## config.mk

```make
export PLATFORM = ihp-sg13g2
export DESIGN_NAME = reg_control_unit
export DESIGN_NICKNAME = d
export VERILOG_FILES = /design/src/rtl/cpu_pkg.sv /design/src/rtl/alu8.sv /design/src/rtl/reg_control_unit.sv
export SDC_FILE = /design/constraint.sdc
export NUM_CORES = 1
export LEC_CHECK = 0
export BUFFER_PORTS_ARGS = -buffer_cell sg13g2_buf_2
export CORE_UTILIZATION = 30
export DETAILED_ROUTE_END_ITERATION = 8
export SLEW_MARGIN = 5
export SYNTH_ARGS = -nofsm -noshare
export SYNTH_HDL_FRONTEND = slang
export SYNTH_SLANG_ARGS = --single-unit
```

## constraint.sdc

```tcl
create_clock -name clk -period 2.2 [get_ports clk]
set_clock_uncertainty 0.05 [all_clocks]
set_input_delay 0.44 -clock clk [delete_from_list [all_inputs] [get_ports clk]]
set_output_delay 0.44 -clock clk [all_outputs]
set_load 0.01 [all_outputs]
```

## src/rtl/cpu_pkg.sv

```systemverilog
// Shared definitions for the 8-bit control sequencer: opcode values,
// FSM state encoding, instruction field positions and a small decode helper.
package cpu_pkg;

  localparam int unsigned DATA_W  = 8;
  localparam int unsigned ADDR_W  = 3;
  localparam int unsigned INSTR_W = 16;

  // Instruction field bit positions
  localparam int unsigned OPC_HI = 15;
  localparam int unsigned OPC_LO = 12;
  localparam int unsigned RD_HI  = 11;
  localparam int unsigned RD_LO  = 9;
  localparam int unsigned RS1_HI = 8;
  localparam int unsigned RS1_LO = 6;
  localparam int unsigned RS2_HI = 5;
  localparam int unsigned RS2_LO = 3;
  localparam int unsigned IMM_HI = 7;
  localparam int unsigned IMM_LO = 0;

  localparam logic [3:0] OP_NOP  = 4'h0;
  localparam logic [3:0] OP_ADD  = 4'h1;
  localparam logic [3:0] OP_SUB  = 4'h2;
  localparam logic [3:0] OP_AND  = 4'h3;
  localparam logic [3:0] OP_OR   = 4'h4;
  localparam logic [3:0] OP_XOR  = 4'h5;
  localparam logic [3:0] OP_MOV  = 4'h6;
  localparam logic [3:0] OP_LI   = 4'h7;
  localparam logic [3:0] OP_HALT = 4'hF;

  typedef enum logic [2:0] {
    S_FETCH     = 3'd0,
    S_DECODE    = 3'd1,
    S_EXECUTE   = 3'd2,
    S_WRITEBACK = 3'd3,
    S_HALT      = 3'd4
  } state_e;

  // Opcodes 0x1..0x7 produce a register write and update the zero flag.
  function automatic logic is_write_op(input logic [3:0] op);
    return (op >= OP_ADD) && (op <= OP_LI);
  endfunction

  // Only ADD and SUB produce a carry/borrow.
  function automatic logic is_carry_op(input logic [3:0] op);
    return (op == OP_ADD) || (op == OP_SUB);
  endfunction

endpackage

```

## src/rtl/alu8.sv

```systemverilog
// Combinational 8-bit ALU.
// Ports:
//   a_i, b_i   : operands (from operand registers A and B)
//   imm8_i     : immediate for LI
//   op_i       : 4-bit opcode
//   result_o   : 8-bit result
//   carry_o    : bit 8 of the 9-bit result (carry for ADD, borrow for SUB)
//   zero_o     : result_o == 0
module alu8
  import cpu_pkg::*;
(
  input  logic [7:0] a_i,
  input  logic [7:0] b_i,
  input  logic [7:0] imm8_i,
  input  logic [3:0] op_i,
  output logic [7:0] result_o,
  output logic       carry_o,
  output logic       zero_o
);

  logic [8:0] res9;

  always_comb begin
    res9 = '0;
    case (op_i)
      // A 9-bit subtraction wraps to set bit 8 exactly when A < B.
      OP_ADD:  res9 = {1'b0, a_i} + {1'b0, b_i};
      OP_SUB:  res9 = {1'b0, a_i} - {1'b0, b_i};
      OP_AND:  res9 = {1'b0, a_i & b_i};
      OP_OR:   res9 = {1'b0, a_i | b_i};
      OP_XOR:  res9 = {1'b0, a_i ^ b_i};
      OP_MOV:  res9 = {1'b0, a_i};
      OP_LI:   res9 = {1'b0, imm8_i};
      default: res9 = '0;
    endcase
  end

  assign result_o = res9[7:0];
  assign carry_o  = res9[8];
  assign zero_o   = (res9[7:0] == 8'h00);

endmodule

```

## src/rtl/reg_control_unit.sv

```systemverilog
// Multi-cycle control sequencer driving an 8x8-bit register file.
// FETCH -> DECODE -> EXECUTE -> WRITEBACK (write ops) / FETCH (NOP, illegal) / HALT.
// Ports:
//   clk, rst_n                : clock, asynchronous active-low reset
//   instr, instr_valid        : instruction word and valid (held until handshake)
//   instr_ready               : high only in FETCH
//   rf_rs1, rf_rs2            : read addresses, decoded from IR in every state
//   rf_rs1_data, rf_rs2_data  : combinational read data
//   rf_we, rf_rd, rf_wdata    : single-cycle write port (WRITEBACK only)
//   flag_z, flag_c            : zero and carry/borrow flags
//   halted                    : HALT executed (terminal until reset)
//   illegal                   : sticky undefined-opcode indicator
module reg_control_unit
  import cpu_pkg::*;
(
  input  logic        clk,
  input  logic        rst_n,
  input  logic [15:0] instr,
  input  logic        instr_valid,
  output logic        instr_ready,
  output logic [2:0]  rf_rs1,
  output logic [2:0]  rf_rs2,
  input  logic [7:0]  rf_rs1_data,
  input  logic [7:0]  rf_rs2_data,
  output logic        rf_we,
  output logic [2:0]  rf_rd,
  output logic [7:0]  rf_wdata,
  output logic        flag_z,
  output logic        flag_c,
  output logic        halted,
  output logic        illegal
);

  state_e      state_q, state_d;
  logic [15:0] ir_q, ir_d;
  logic [7:0]  a_q, a_d;
  logic [7:0]  b_q, b_d;
  logic [7:0]  res_q, res_d;
  logic        z_q, z_d;
  logic        c_q, c_d;
  logic        ill_q, ill_d;

  logic [3:0]  opcode;
  logic [7:0]  alu_res;
  logic        alu_c;
  logic        alu_z;

  assign opcode = ir_q[OPC_HI:OPC_LO];

  alu8 u_alu (
    .a_i      (a_q),
    .b_i      (b_q),
    .imm8_i   (ir_q[IMM_HI:IMM_LO]),
    .op_i     (opcode),
    .result_o (alu_res),
    .carry_o  (alu_c),
    .zero_o   (alu_z)
  );

  always_ff @(posedge clk or negedge rst_n) begin
    if (!rst_n) begin
      state_q <= S_FETCH;
      ir_q    <= '0;
      a_q     <= '0;
      b_q     <= '0;
      res_q   <= '0;
      z_q     <= 1'b0;
      c_q     <= 1'b0;
      ill_q   <= 1'b0;
    end else begin
      state_q <= state_d;
      ir_q    <= ir_d;
      a_q     <= a_d;
      b_q     <= b_d;
      res_q   <= res_d;
      z_q     <= z_d;
      c_q     <= c_d;
      ill_q   <= ill_d;
    end
  end

  always_comb begin
    state_d = state_q;
    ir_d    = ir_q;
    a_d     = a_q;
    b_d     = b_q;
    res_d   = res_q;
    z_d     = z_q;
    c_d     = c_q;
    ill_d   = ill_q;

    unique case (state_q)
      S_FETCH: begin
        if (instr_valid) begin
          ir_d    = instr;
          state_d = S_DECODE;
        end
      end
      S_DECODE: begin
        a_d     = rf_rs1_data;
        b_d     = rf_rs2_data;
        state_d = S_EXECUTE;
      end
      S_EXECUTE: begin
        res_d = alu_res;
        if (is_write_op(opcode)) begin
          z_d     = alu_z;
          state_d = S_WRITEBACK;
        end else if (opcode == OP_HALT) begin
          state_d = S_HALT;
        end else begin
          if (opcode != OP_NOP) ill_d = 1'b1;
          state_d = S_FETCH;
        end
        if (is_carry_op(opcode)) c_d = alu_c;
      end
      S_WRITEBACK: state_d = S_FETCH;
      S_HALT:      state_d = S_HALT;
      default:     state_d = S_FETCH;
    endcase
  end

  // Outputs decode straight from the state register so that an asserted
  // reset drops rf_we without waiting for a clock edge.
  assign instr_ready = (state_q == S_FETCH);
  assign rf_we       = (state_q == S_WRITEBACK);
  assign halted      = (state_q == S_HALT);
  assign rf_rs1      = ir_q[RS1_HI:RS1_LO];
  assign rf_rs2      = ir_q[RS2_HI:RS2_LO];
  assign rf_rd       = ir_q[RD_HI:RD_LO];
  assign rf_wdata    = res_q;
  assign flag_z      = z_q;
  assign flag_c      = c_q;
  assign illegal     = ill_q;

endmodule

```

## ihp-sg13g2_excerpts/config.mk

```make
# Some lines of ihp-sg13g2/config.mk
# A value set with ?= is a default, which the design's own settings replace.
export DONT_USE_CELLS += \
sg13g2_lgcp_1 \
sg13g2_sighold \
sg13g2_slgcp_1 \
sg13g2_dfrbp_2
export IO_PLACER_V ?= Metal2
export IO_PLACER_H ?= Metal3
export CORE_MARGIN ?= 17.5
export PLACE_DENSITY ?= 0.65
export MIN_ROUTING_LAYER    ?= Metal2
export MAX_ROUTING_LAYER    ?= Metal5
```

## ihp-sg13g2_excerpts/tech.lef

```lef
# Some lines of ihp-sg13g2/lef/sg13g2_tech.lef
LAYER Metal2
  TYPE ROUTING ;
  DIRECTION VERTICAL ;
  PITCH 0.48 ;
  WIDTH 0.20 ;
END Metal2
LAYER Metal3
  TYPE ROUTING ;
  DIRECTION HORIZONTAL ;
  PITCH 0.42 ;
  WIDTH 0.20 ;
END Metal3
LAYER Metal4
  TYPE ROUTING ;
  DIRECTION VERTICAL ;
  PITCH 0.48 ;
  WIDTH 0.20 ;
END Metal4
LAYER Metal5
  TYPE ROUTING ;
  DIRECTION HORIZONTAL ;
  PITCH 0.42 ;
  WIDTH 0.20 ;
END Metal5
# Some lines of ihp-sg13g2/lef/sg13g2_stdcell.lef
SITE CoreSite
  CLASS CORE ;
  SIZE 0.48 BY 3.78 ;
END CoreSite
```

## ihp-sg13g2_excerpts/setRC.tcl

```tcl
# Some lines of ihp-sg13g2/setRC.tcl
# kohm/um and pF/um, for estimates until the routed wires are extracted.
set_layer_rc -layer Metal2 -resistance 2.53519E-03 -capacitance 1.69121E-04
set_layer_rc -layer Metal3 -resistance 1.54329E-03 -capacitance 1.82832E-04
set_layer_rc -layer Metal4 -resistance 6.31424E-04 -capacitance 1.66454E-04
set_layer_rc -layer Metal5 -resistance 6.84051E-04 -capacitance 8.57431E-05
set_wire_rc -signal -resistance 2.07259E-03 -capacitance 1.73072E-04
set_wire_rc -clock -resistance 2.48603E-03 -capacitance 1.44812E-04
```

## ihp-sg13g2_excerpts/cells.lib

```liberty
/* Excerpt of the cell library that the flow read, with its values unchanged. Cells: for some kinds
   of gate, the type with the most total area after synthesis (run 1). It also covers part of the
   worst setup path after synthesis (run 1). Some of that path's arcs have their delay table, with
   only the index points near the path's slews and loads. Of an arc's conditions, only those that
   set its delay on the path are kept. Everything else is left out. */
/* ihp-sg13g2/lib/sg13g2_stdcell_typ_1p20V_25C.lib */
library (sg13g2_stdcell_typ_1p20V_25C) {
  delay_model : table_lookup;
  capacitive_load_unit (1,pf);
  leakage_power_unit : "1pW";
  time_unit : "1ns";
  voltage_unit : "1V";
  input_threshold_pct_fall : 50;
  input_threshold_pct_rise : 50;
  nom_temperature : 25;
  nom_voltage : 1.2;
  output_threshold_pct_fall : 50;
  output_threshold_pct_rise : 50;
  slew_lower_threshold_pct_fall : 20;
  slew_lower_threshold_pct_rise : 20;
  slew_upper_threshold_pct_fall : 80;
  slew_upper_threshold_pct_rise : 80;
  operating_conditions (sg13g2_stdcell_typ_1p20V_25C) {
    process : 1;
    temperature : 25;
    voltage : 1.2;
  }
  lu_table_template (TIMING_DELAY_7x7ds1) {
    variable_1 : input_net_transition;
    variable_2 : total_output_net_capacitance;
  }
  cell (sg13g2_a21o_1) {
    area : 12.7008;
    pin (X) {
      direction : "output";
      function : "((A1*A2)+B1)";
      timing () {
        related_pin : "A2";
        timing_sense : positive_unate;
        timing_type : combinational;
        when : "!B1";
        cell_rise (TIMING_DELAY_7x7ds1) {
          index_1 ("0.0186, 0.0966");
          index_2 ("0.001, 0.0234, 0.039");
          values ( \
            "0.0846909, 0.155278, 0.199183", \
            "0.117911, 0.188922, 0.232824" \
          );
        }
      }
    }
    pin (A1) {
      direction : "input";
      capacitance : 0.00271758;
    }
    pin (A2) {
      direction : "input";
      capacitance : 0.00280734;
    }
    pin (B1) {
      direction : "input";
      capacitance : 0.00263163;
    }
  }
  cell (sg13g2_dfrbpq_1) {
    area : 48.9888;
    cell_leakage_power : 510.516;
    pin (Q) {
      direction : "output";
      function : "IQ";
    }
    pin (CLK) {
      direction : "input";
      capacitance : 0.00276968;
    }
    pin (D) {
      direction : "input";
      capacitance : 0.00141962;
    }
    pin (RESET_B) {
      direction : "input";
      capacitance : 0.00508666;
    }
    ff (IQ,IQN) {
      clear : "RESET_B'";
      clocked_on : "CLK";
      next_state : "D";
    }
  }
  cell (sg13g2_mux2_1) {
    area : 18.144;
    cell_leakage_power : 246.339;
    pin (X) {
      direction : "output";
      function : "(!S*A0)+(S*A1)";
      timing () {
        related_pin : "S";
        timing_sense : negative_unate;
        timing_type : combinational;
        when : "(A0 * !A1)";
        cell_rise (TIMING_DELAY_7x7ds1) {
          index_1 ("0.0186, 0.0966, 0.174");
          index_2 ("0.001, 0.0234");
          values ( \
            "0.115562, 0.184804", \
            "0.148863, 0.218209", \
            "0.169573, 0.238893" \
          );
        }
      }
    }
    pin (A0) {
      direction : "input";
      capacitance : 0.00278055;
    }
    pin (A1) {
      direction : "input";
      capacitance : 0.00288461;
    }
    pin (S) {
      direction : "input";
      capacitance : 0.00505031;
    }
  }
  cell (sg13g2_nand2_2) {
    area : 10.8864;
    pin (Y) {
      direction : "output";
      function : "!(A*B)";
      timing () {
        related_pin : "B";
        timing_sense : negative_unate;
        timing_type : combinational;
        cell_fall (TIMING_DELAY_7x7ds1) {
          index_1 ("0.0966, 0.174, 0.3294");
          index_2 ("0.001, 0.0468");
          values ( \
            "0.0573555, 0.170153", \
            "0.0707263, 0.201703", \
            "0.0874377, 0.253501" \
          );
        }
      }
    }
    pin (A) {
      direction : "input";
      capacitance : 0.00559162;
    }
    pin (B) {
      direction : "input";
      capacitance : 0.00571313;
    }
  }
  cell (sg13g2_nor2b_2) {
    area : 12.7008;
    pin (Y) {
      direction : "output";
      function : "!(A+!B_N)";
      timing () {
        related_pin : "B_N";
        timing_sense : positive_unate;
        timing_type : combinational;
        cell_rise (TIMING_DELAY_7x7ds1) {
          index_1 ("0.0186, 0.0966, 0.174");
          index_2 ("0.001, 0.0468");
          values ( \
            "0.0785573, 0.213982", \
            "0.116584, 0.252127", \
            "0.14183, 0.278166" \
          );
        }
      }
    }
    pin (A) {
      direction : "input";
      capacitance : 0.00567165;
    }
    pin (B_N) {
      direction : "input";
      capacitance : 0.00268047;
    }
  }
  cell (sg13g2_o21ai_1) {
    area : 9.072;
    cell_leakage_power : 126.64;
    pin (Y) {
      direction : "output";
      function : "!((A1+A2)*B1)";
      timing () {
        related_pin : "A2";
        timing_sense : negative_unate;
        timing_type : combinational;
        cell_rise (TIMING_DELAY_7x7ds1) {
          index_1 ("0.0186, 0.0966, 0.174");
          index_2 ("0.001, 0.0234");
          values ( \
            "0.0584838, 0.216364", \
            "0.0878974, 0.251992", \
            "0.108542, 0.286795" \
          );
        }
      }
    }
    pin (A1) {
      direction : "input";
      capacitance : 0.00337155;
    }
    pin (A2) {
      direction : "input";
      capacitance : 0.0033406;
    }
    pin (B1) {
      direction : "input";
      capacitance : 0.00320963;
    }
  }
}
```

== Use of the excerpt's cells after synthesis (run 1) ==
{| class="wikitable"
|+ Instances and area
! library cell !! number !! area of all instances (um2)
|-
| dfrbpq_1 || 46 || 2,253.5
|-
| mux2_1 || 38 || 689.5
|-
| o21ai_1 || 42 || 381.0
|-
| a21o_1 || 5 || 63.5
|-
| nand2_2 || 2 || 21.8
|-
| nor2b_2 || 1 || 12.7
|-
| types not in the excerpt (24) || 212 || 1,958.8
|-
| all cells || 346 || 5,380.8
|}

== Slew, load and delay along the worst setup path after synthesis (run 1) ==
Ideal clock, no wire load.

* Path type: register -> register
* Clock arrival at the launching flip-flop: 0.0000 ns

{| class="wikitable"
|+ Arcs
! library cell !! arc !! transitions !! slew at the input (ns) !! fanout !! load (pF) !! cell delay (ns) !! output arrival (ns)
|-
| dfrbpq_1 || CLK->Q || rise->rise || 0.0000 || 1 || 0.0087 || 0.1698 || 0.1698
|-
| buf_8 || A->X || rise->rise || 0.0467 || 7 || 0.0224 || 0.0779 || 0.2477
|-
| nor2b_2 || B_N->Y || rise->rise || 0.0259 || 9 || 0.0298 || 0.1673 || 0.4150
|-
| nand2_2 || B->Y || rise->fall || 0.1409 || 7 || 0.0247 || 0.1287 || 0.5437
|-
| mux2_1 || S->X || fall->rise || 0.0949 || 1 || 0.0035 || 0.1560 || 0.6997
|-
| o21ai_1 || A2->Y || rise->fall || 0.0341 || 4 || 0.0122 || 0.0922 || 0.7919
|-
| o21ai_1 || A2->Y || fall->rise || 0.0912 || 5 || 0.0153 || 0.1906 || 0.9825
|-
| a22oi_1 || B2->Y || rise->fall || 0.1890 || 1 || 0.0050 || 0.1004 || 1.0829
|-
| mux2_1 || S->X || fall->rise || 0.0877 || 1 || 0.0031 || 0.1516 || 1.2345
|-
| nand3_1 || B->Y || rise->fall || 0.0328 || 2 || 0.0086 || 0.1043 || 1.3388
|-
| nor4_2 || B->Y || fall->rise || 0.1005 || 1 || 0.0028 || 0.1438 || 1.4826
|-
| a21o_1 || A2->X || rise->rise || 0.0958 || 1 || 0.0014 || 0.1188 || 1.6014
|}

* Arrival time: 1.6014 ns
* Data required time: 2.0325 ns
* Slack: 0.4311 ns

==> results.md, run 1 <==
- Status: completed
- Maxcap violations: 0
- Via Count: ~2600
- Antenna cells: 0
- Clk pwr share: under 10%
- Sequential area share after synthesis: a little over two fifths
- Layout cell share with drive strength beyond 1: roughly 17%
- Ys Warns: 1
- Top-count cell post-synth: dfrbpq_1
- ANT nets after route: 0
- Total gr overflow: 0
- Sequential Power Share: between 40% and 50%
- Switching pwr: between 1.5 and 2 mW
- Total Wirelength: roughly 11000 µm
- Pin count of the biggest net entering global routing: 9
- Max Freq: a little under 0.5 GHz
- Hold buffers post-CTS: 0
- WP data arrival: between 2 and 2.5 ns
- WP data required: between 2 and 2.5 ns
- # nets final: 454
- Die W: 168.9 µm
- Startpoint Class: register
- Unrepaired setup endpoints after global routing: no
- Post-route insts no fill: 419
- Min cycle time layout: around 2.0 ns
- Power Dens Cells: about 740 nW/µm²
- WHS: ~0.24 ns
- GPL Wtd Cong: between 0.5 and 0.6
- Row count: 35
- Die height: 168.9 µm
- Port Buf Inserts: between 50 and 60
- Number of global-route vias before repair: approximately 2700
- Clock Sinks: between 40 and 50
- TritonCTS buffer count: 9
- Area contributors post-synth: dfrbpq_1, mux2_1, o21ai_1, xnor2_1, buf_1
- Worst vdd ir: approximately 7.5 mV
- Clk pin slew, worst setup/hold paths: 0.04 ns
- Initial DRC count: around 120
- Peak fanout along the critical path: 8
- Initial Util: ~30%
- Internal: between 2 and 3 mW
- Final hold vios: 0
- Synthesis-to-layout area growth: 12.51%
- Dominant synthesized flop cell: dfrbpq_1
- Clock latency on the worst-skew pair: ~0.24 ns
- Avg WL per Cell: 26.65 µm
- Crit path launch: ir_q[15]$_DFFE_PN0P_
- HP Class: reg2reg
- CORE AREA: roughly 18000 µm²
- Tcrit/Tclk final: slightly above 90%
- Synthesized cell area: 5382 µm²
- Max-fanout violation count: 0
- Total negative slack: 0 ns
- Htree depth: 3
- Drt pass-1 iters: 4
- Placed cell count: just over 400
- Post-route DRC: 0
- R2R depth: 11
- WHS Path Cells: 1
- Switching fraction of total power: between 30% and 40%
- Crit path kind: reg2reg
- Root buffer cell: buf_4
- Post-synth cell types: 30
- FF-to-FF Start: ir_q[15]$_DFFE_PN0P_
- TritonCTS clock tree: built
- First-pass GRT wire length: between 15000 and 20000 µm
- Total track usage: 5.431%
- Setup crit end kind: register
- Synth area leader: dfrbpq_1
- Initial antenna violation count: 0
- Hold path startpoint: illegal$_DFFE_PN0P_
- Area fraction of the dominant cell type after synthesis: 41.88%
- Post-Route Utilization: ~34%
- Final setup viols: 0
- Syn nets: around 380
- Clock Path Buffers: 2
- Die ar.: 28540 µm²
- Combinational fraction of design power: between 50 and 60%
- Io pins: 58
- Post-synth top cells: dfrbpq_1, o21ai_1, mux2_1, buf_1, nand2_1
- Vias per std cell: about 6.2
- Post-DP HPWL: around 9100 µm
- Slew margin rel.: between 80% and 90%
- # Taps: 0
- Worst-Margin Slew: a little under 0.3 ns
- Final count of pins violating max slew: 0
- Post-Syn Area per Cell: approximately 16 µm²
- Cells after synthesis: roughly 350
- Pleak: approximately 750 nW
- Post-synthesis sequential element count: 46
==> through the flow <==
step | total power, mW | cell area (µm²) | setup WS [ns]
after detailed placement | 4.156 | 5891 | 0.1551
after global placement | 4.126 | 5891 | 0.2935
final | 4.492 | 6055 | 0.1718
after floorplan | 3.603 | 5382 | 0.4311
after CTS | 4.503 | 6033 | 0.1309
after global routing | 4.811 | 6055 | 0.01456
==> cells in the final DEF, fill, tap and decap left out, types with 10 or more instances in the layout <==
cell      instances
a21oi_1          11
a22oi_1          20
buf_1            40
buf_2            57
dfrbpq_1         46
inv_1            17
mux2_1           38
nand2_1          28
nand3_1          10
nor2_1           14
nor3_1           14
o21ai_1          42
xnor2_1          16
==> worst max-delay path, stage by stage (launching register included) <==
cell and delay [ns]:
dfrbpq_1 0.25, nor2_2 0.14, buf_1 0.15, and2_1 0.17, nand3_1 0.10, a21oi_1 0.18
nor2_1 0.09, xnor2_1 0.10, a221oi_1 0.21, nand4_1 0.22, nor4_2 0.12, a21o_1 0.13
==> per-layer routing <==
layer | up-vias | part of all wire [%] | track usage [%] | wire length (µm)
Metal5 | - | 0 | 0 | 0
Metal2 | 1138 | 51 | 14.16 | 5733
Metal1 | 1378 | - | - | -
Metal4 | 0 | 5.7 | 0 | 634
Metal3 | 86 | 43 | 8.230 | 4797
==> cell families (layout without fill, tap and decap cells) <==
family                    Yosys count  in the layout  share of synthesized area, %
and+or+nand+nor                   111            111                         18.31
xor gates and xnor gates           19             19                         5.125
muxes                              38             38                         12.81
DFF                                46             46                         41.88
buffers and inverters              50            123                         6.643
AOI/OAI and AO/OA                  82             82                         15.23
==> area by class of cell <==
cell class,count,area (µm²)
clock buffer,9,130.6
clock inverter,2,10.89
fill,1189,11600
inverter,15,81.65
multi-input combinational,250,2771
sequential,46,2253
timing repair buffer,97,807.4
==> worst paths after layout <==
check / to / slack (ns)
max: flag_z$_DFFE_PN0P_ / 0.17
min: illegal$_DFFE_PN0P_ / 0.24
max in group asynchronous: rf_wdata[4]$_DFFE_PN0P_ / 1.18
min in group asynchronous: ir_q[10]$_DFFE_PN0P_ / 0.38
max reg2reg: flag_z$_DFFE_PN0P_ / 0.17
min reg2reg: illegal$_DFFE_PN0P_ / 0.24
==> flip-flops by register name (all words and copies together), names as in the netlist <==
register	count
flag_c	1
ir_q	16
b_q	8
a_q	8
rf_wdata	8
state_q	3
flag_z	1
illegal	1
==> power groups by stage <==
| stage | Clock, mW | Sequential [mW] | Combinational (mW) |
|---|---|---|---|
| floorplan | 0 | 1.81 | 1.79 |
| global placement | 0 | 1.91 | 2.21 |
| detailed placement | 0 | 1.92 | 2.23 |
| CTS | 0.352 | 1.91 | 2.24 |
| global route | 0.382 | 1.95 | 2.48 |
| finish | 0.340 | 1.90 | 2.25 |
==> repair_timing <==
item / 4_1_cts / 5_1_grt
hold endpoints to repair: 0 / 0
setup endpoints to repair: 0 / 1
resized for setup: 0 / 0
setup buffers: 0 / 3
Power figures use the tool's default switching activity.
==> inputs of run 2 (changes only) <==
--- a/config.mk
+++ b/config.mk
@@ -6,8 +6,9 @@
 export NUM_CORES = 1
 export LEC_CHECK = 0
 export BUFFER_PORTS_ARGS = -buffer_cell sg13g2_buf_2
-export CORE_UTILIZATION = 30
+export CORE_UTILIZATION = 53
 export DETAILED_ROUTE_END_ITERATION = 8
+export PLACE_DENSITY = 0.77
 export SLEW_MARGIN = 5
 export SYNTH_ARGS = -nofsm -noshare
 export SYNTH_HDL_FRONTEND = slang
==> results.md, run 2 (same netlist as run 1, synthesis figures left out) <==
- Max Freq: 0.4980 GHz (+1.0%)
- Most frequent cells in the layout: buf_2, dfrbpq_1, o21ai_1
- Total Wirelength: 10560 µm (-5.4%)
- Vias per std cell: 6.250 (+0.64%)
- # Taps: 0 (unchanged)
- Pin count of the biggest net entering global routing: 9 (unchanged)
- HP Class: reg2reg
- Status: completed
- Max-fanout violation count: 0 (unchanged)
- Power Dens Cells: 745.1 nW/µm² (+0.44%)
- Die ar.: 18430 µm² (-35%)
- Total track usage: 8.351% (+2.9 points)
- Min cycle time layout: 2.008 ns (-0.02001 ns)
- WP data arrival: 2.08 ns (-0.02 ns)
- First-pass GRT wire length: 17200 µm (-1.9%)
- Post-DP HPWL: 8422 µm (-7.1%)
- Crit-path slowest cell: nand4_1
- Clock Path Buffers: 2 (unchanged)
- Initial antenna violation count: 0 (unchanged)
- Die W: 135.8 µm (-20%)
- Internal: 2.870 mW (+0.14%)
- Drt pass-1 iters: 4 (unchanged)
- Clock latency on the worst-skew pair: 0.24 ns (about the same)
- Crit path kind: reg2reg
- Metal2 WL: 5624 µm (-1.9%)
- Io pins: 58 (unchanged)
- Top routing layer used: Metal4
- ANT nets after route: 0 (unchanged)
- Peak fanout along the critical path: 8 (unchanged)
- Sequential Power Share: 42.6% (+0.4 points)
- Die height: 135.8 µm (-20%)
- Largest register FFs: 16 (unchanged)
- Total gr overflow: 0 (unchanged)
- Post-route DRC: 0 (unchanged)
- CORE AREA: 9859 µm² (-44%)
- Switching pwr: 1.631 mW (+0.42%)
- Layout cell share with drive strength beyond 1: 17.79% (+0.84 points)
- Post-Route Utilization: 61.28% (+27 points)
- Commonest non-fill, non-tap cell in the layout: buf_2
- Avg WL per Cell: 25.39 µm (-4.7%)
- Startpoint Class: register
- Initial DRC count: 179 (+47%)
- Combinational fraction of design power: 49.9% (-0.3 points)
- Tcrit/Tclk final: 91.28% (-0.91 points)
- Final setup viols: 0 (unchanged)
- TritonCTS clock tree: built
- Final Worst Setup Slack: 0.1918 ns (+0.02001 ns)
- Clk pin slew, worst setup/hold paths: 0.05 ns (about the same)
- Via Count: 2600 (-0.077%)
- GPL Wtd Cong: 0.4685 (-8.0%)
- Synthesis-to-layout area growth: 12.27%
- Final hold vios: 0 (unchanged)
- Worst path bufs/invs: 1 (unchanged)
- Pleak: 271.1 nW (-64%)
- Number of global-route vias before repair: 2684 (-0.48%)
- Total negative slack: 0 ns (unchanged)
- Metal4 Wirelength: 432 µm (-32%)
- Clk pwr share: 7.5% (about the same)
- Crit-path cells: nor2b_2 > buf_1 > nand3_1 > a221oi_1 > nand4_1 > nor2b_1 > a21o_1 > mux2_1 > nand3_1 > nor4_2 > a21o_1
- Metal3 wire length: 4507 µm (-6.0%)
- TritonCTS buffer count: 9 (unchanged)
- Clock Sinks: 46 (unchanged)
- Worst vdd ir: 5.670 mV (-24%)
- Max incr delay on CP: 0.25 ns (about the same)
- Setup crit end kind: register
- Htree depth: 3 (unchanged)
- Switching fraction of total power: 36.24% (+0.067 points)
- WP data required: 2.27 ns (about the same)
- Row count: 26 (-26%)
- CP top delay family: simple AND/OR/NAND/NOR gates
- Port Buf Inserts: 57 (unchanged)
- Post-route insts no fill: 416 (-0.72%)
- Initial Util: 54.58% (+24 points)
- Root buffer cell: buf_4
- Most flops, register: ir_q
- Worst-Margin Slew: 0.3336 ns (+0.04413 ns)
- # nets final: 451 (-0.66%)
- Unrepaired setup endpoints after global routing: no
- Slew margin rel.: 86.69% (-1.8 points)
- Antenna cells: 0 (unchanged)
- Final count of pins violating max slew: 0 (unchanged)
- Placed cell count: 404 (-0.25%)
- Maxcap violations: 0 (unchanged)
- Pre-CTS WS: 0.1876 ns (+0.03249 ns)
run 2: final cells by class:
type	instances	area (µm²)
clock inverters	2	10.89
fillers	522	3818
clock buffers	9	130.6
inverters	15	81.65
flip-flops and latches	46	2253
repair buffers	94	789.3
multi-input cells	250	2776
run 2: final timing paths:
check                                startpoint  slack, ns  cells after the start             endpoint
setup reg to reg           ir_q[13]$_DFFE_PN0P_       0.19                     11   flag_z$_DFFE_PN0P_
hold reg to reg             illegal$_DFFE_PN0P_       0.23                      1  illegal$_DFFE_PN0P_
hold / removal              illegal$_DFFE_PN0P_       0.23                      1  illegal$_DFFE_PN0P_
max in group asynchronous                 rst_n       1.19                      3   a_q[1]$_DFFE_PN0P_
min in group asynchronous                 rst_n       0.37                      1  ir_q[5]$_DFFE_PN0P_
setup / recovery           ir_q[13]$_DFFE_PN0P_       0.19                     11   flag_z$_DFFE_PN0P_
run 2: what timing repair did:
action	CTS	global route
hold buffers	0	0
resized for setup	0	1
endpoints found under the setup margin	0	1
setup buffers	0	1
run 2: routing by layer:
metal	up-vias	track usage (%)
Metal1	1376	-
Metal2	1145	22.12
Metal3	79	12.43
Metal4	0	0
Metal5	-	0
run 2: metrics by stage:
stage / total power, mW / instance area, µm² / hold WS [ns]
2_1_floorplan: 3.603 / 5382 / 0.2391
3_3_place_gp: 4.079 / 5886 / 0.2257
3_5_place_dp: 4.146 / 5886 / 0.2274
4_1_cts: 4.492 / 6027 / 0.2396
5_1_grt: 4.836 / 6042 / 0.2591
6_report: 4.502 / 6042 / 0.2337
run 2: power by group through the flow:
stage / clock (mW) / sequential, mW / combinational (mW)
3_5_place_dp: 0 / 1.93 / 2.21
4_1_cts: 0.345 / 1.92 / 2.22
6_report: 0.337 / 1.92 / 2.25
2_1_floorplan: 0 / 1.81 / 1.79
3_3_place_gp: 0 / 1.92 / 2.16
5_1_grt: 0.381 / 1.96 / 2.49
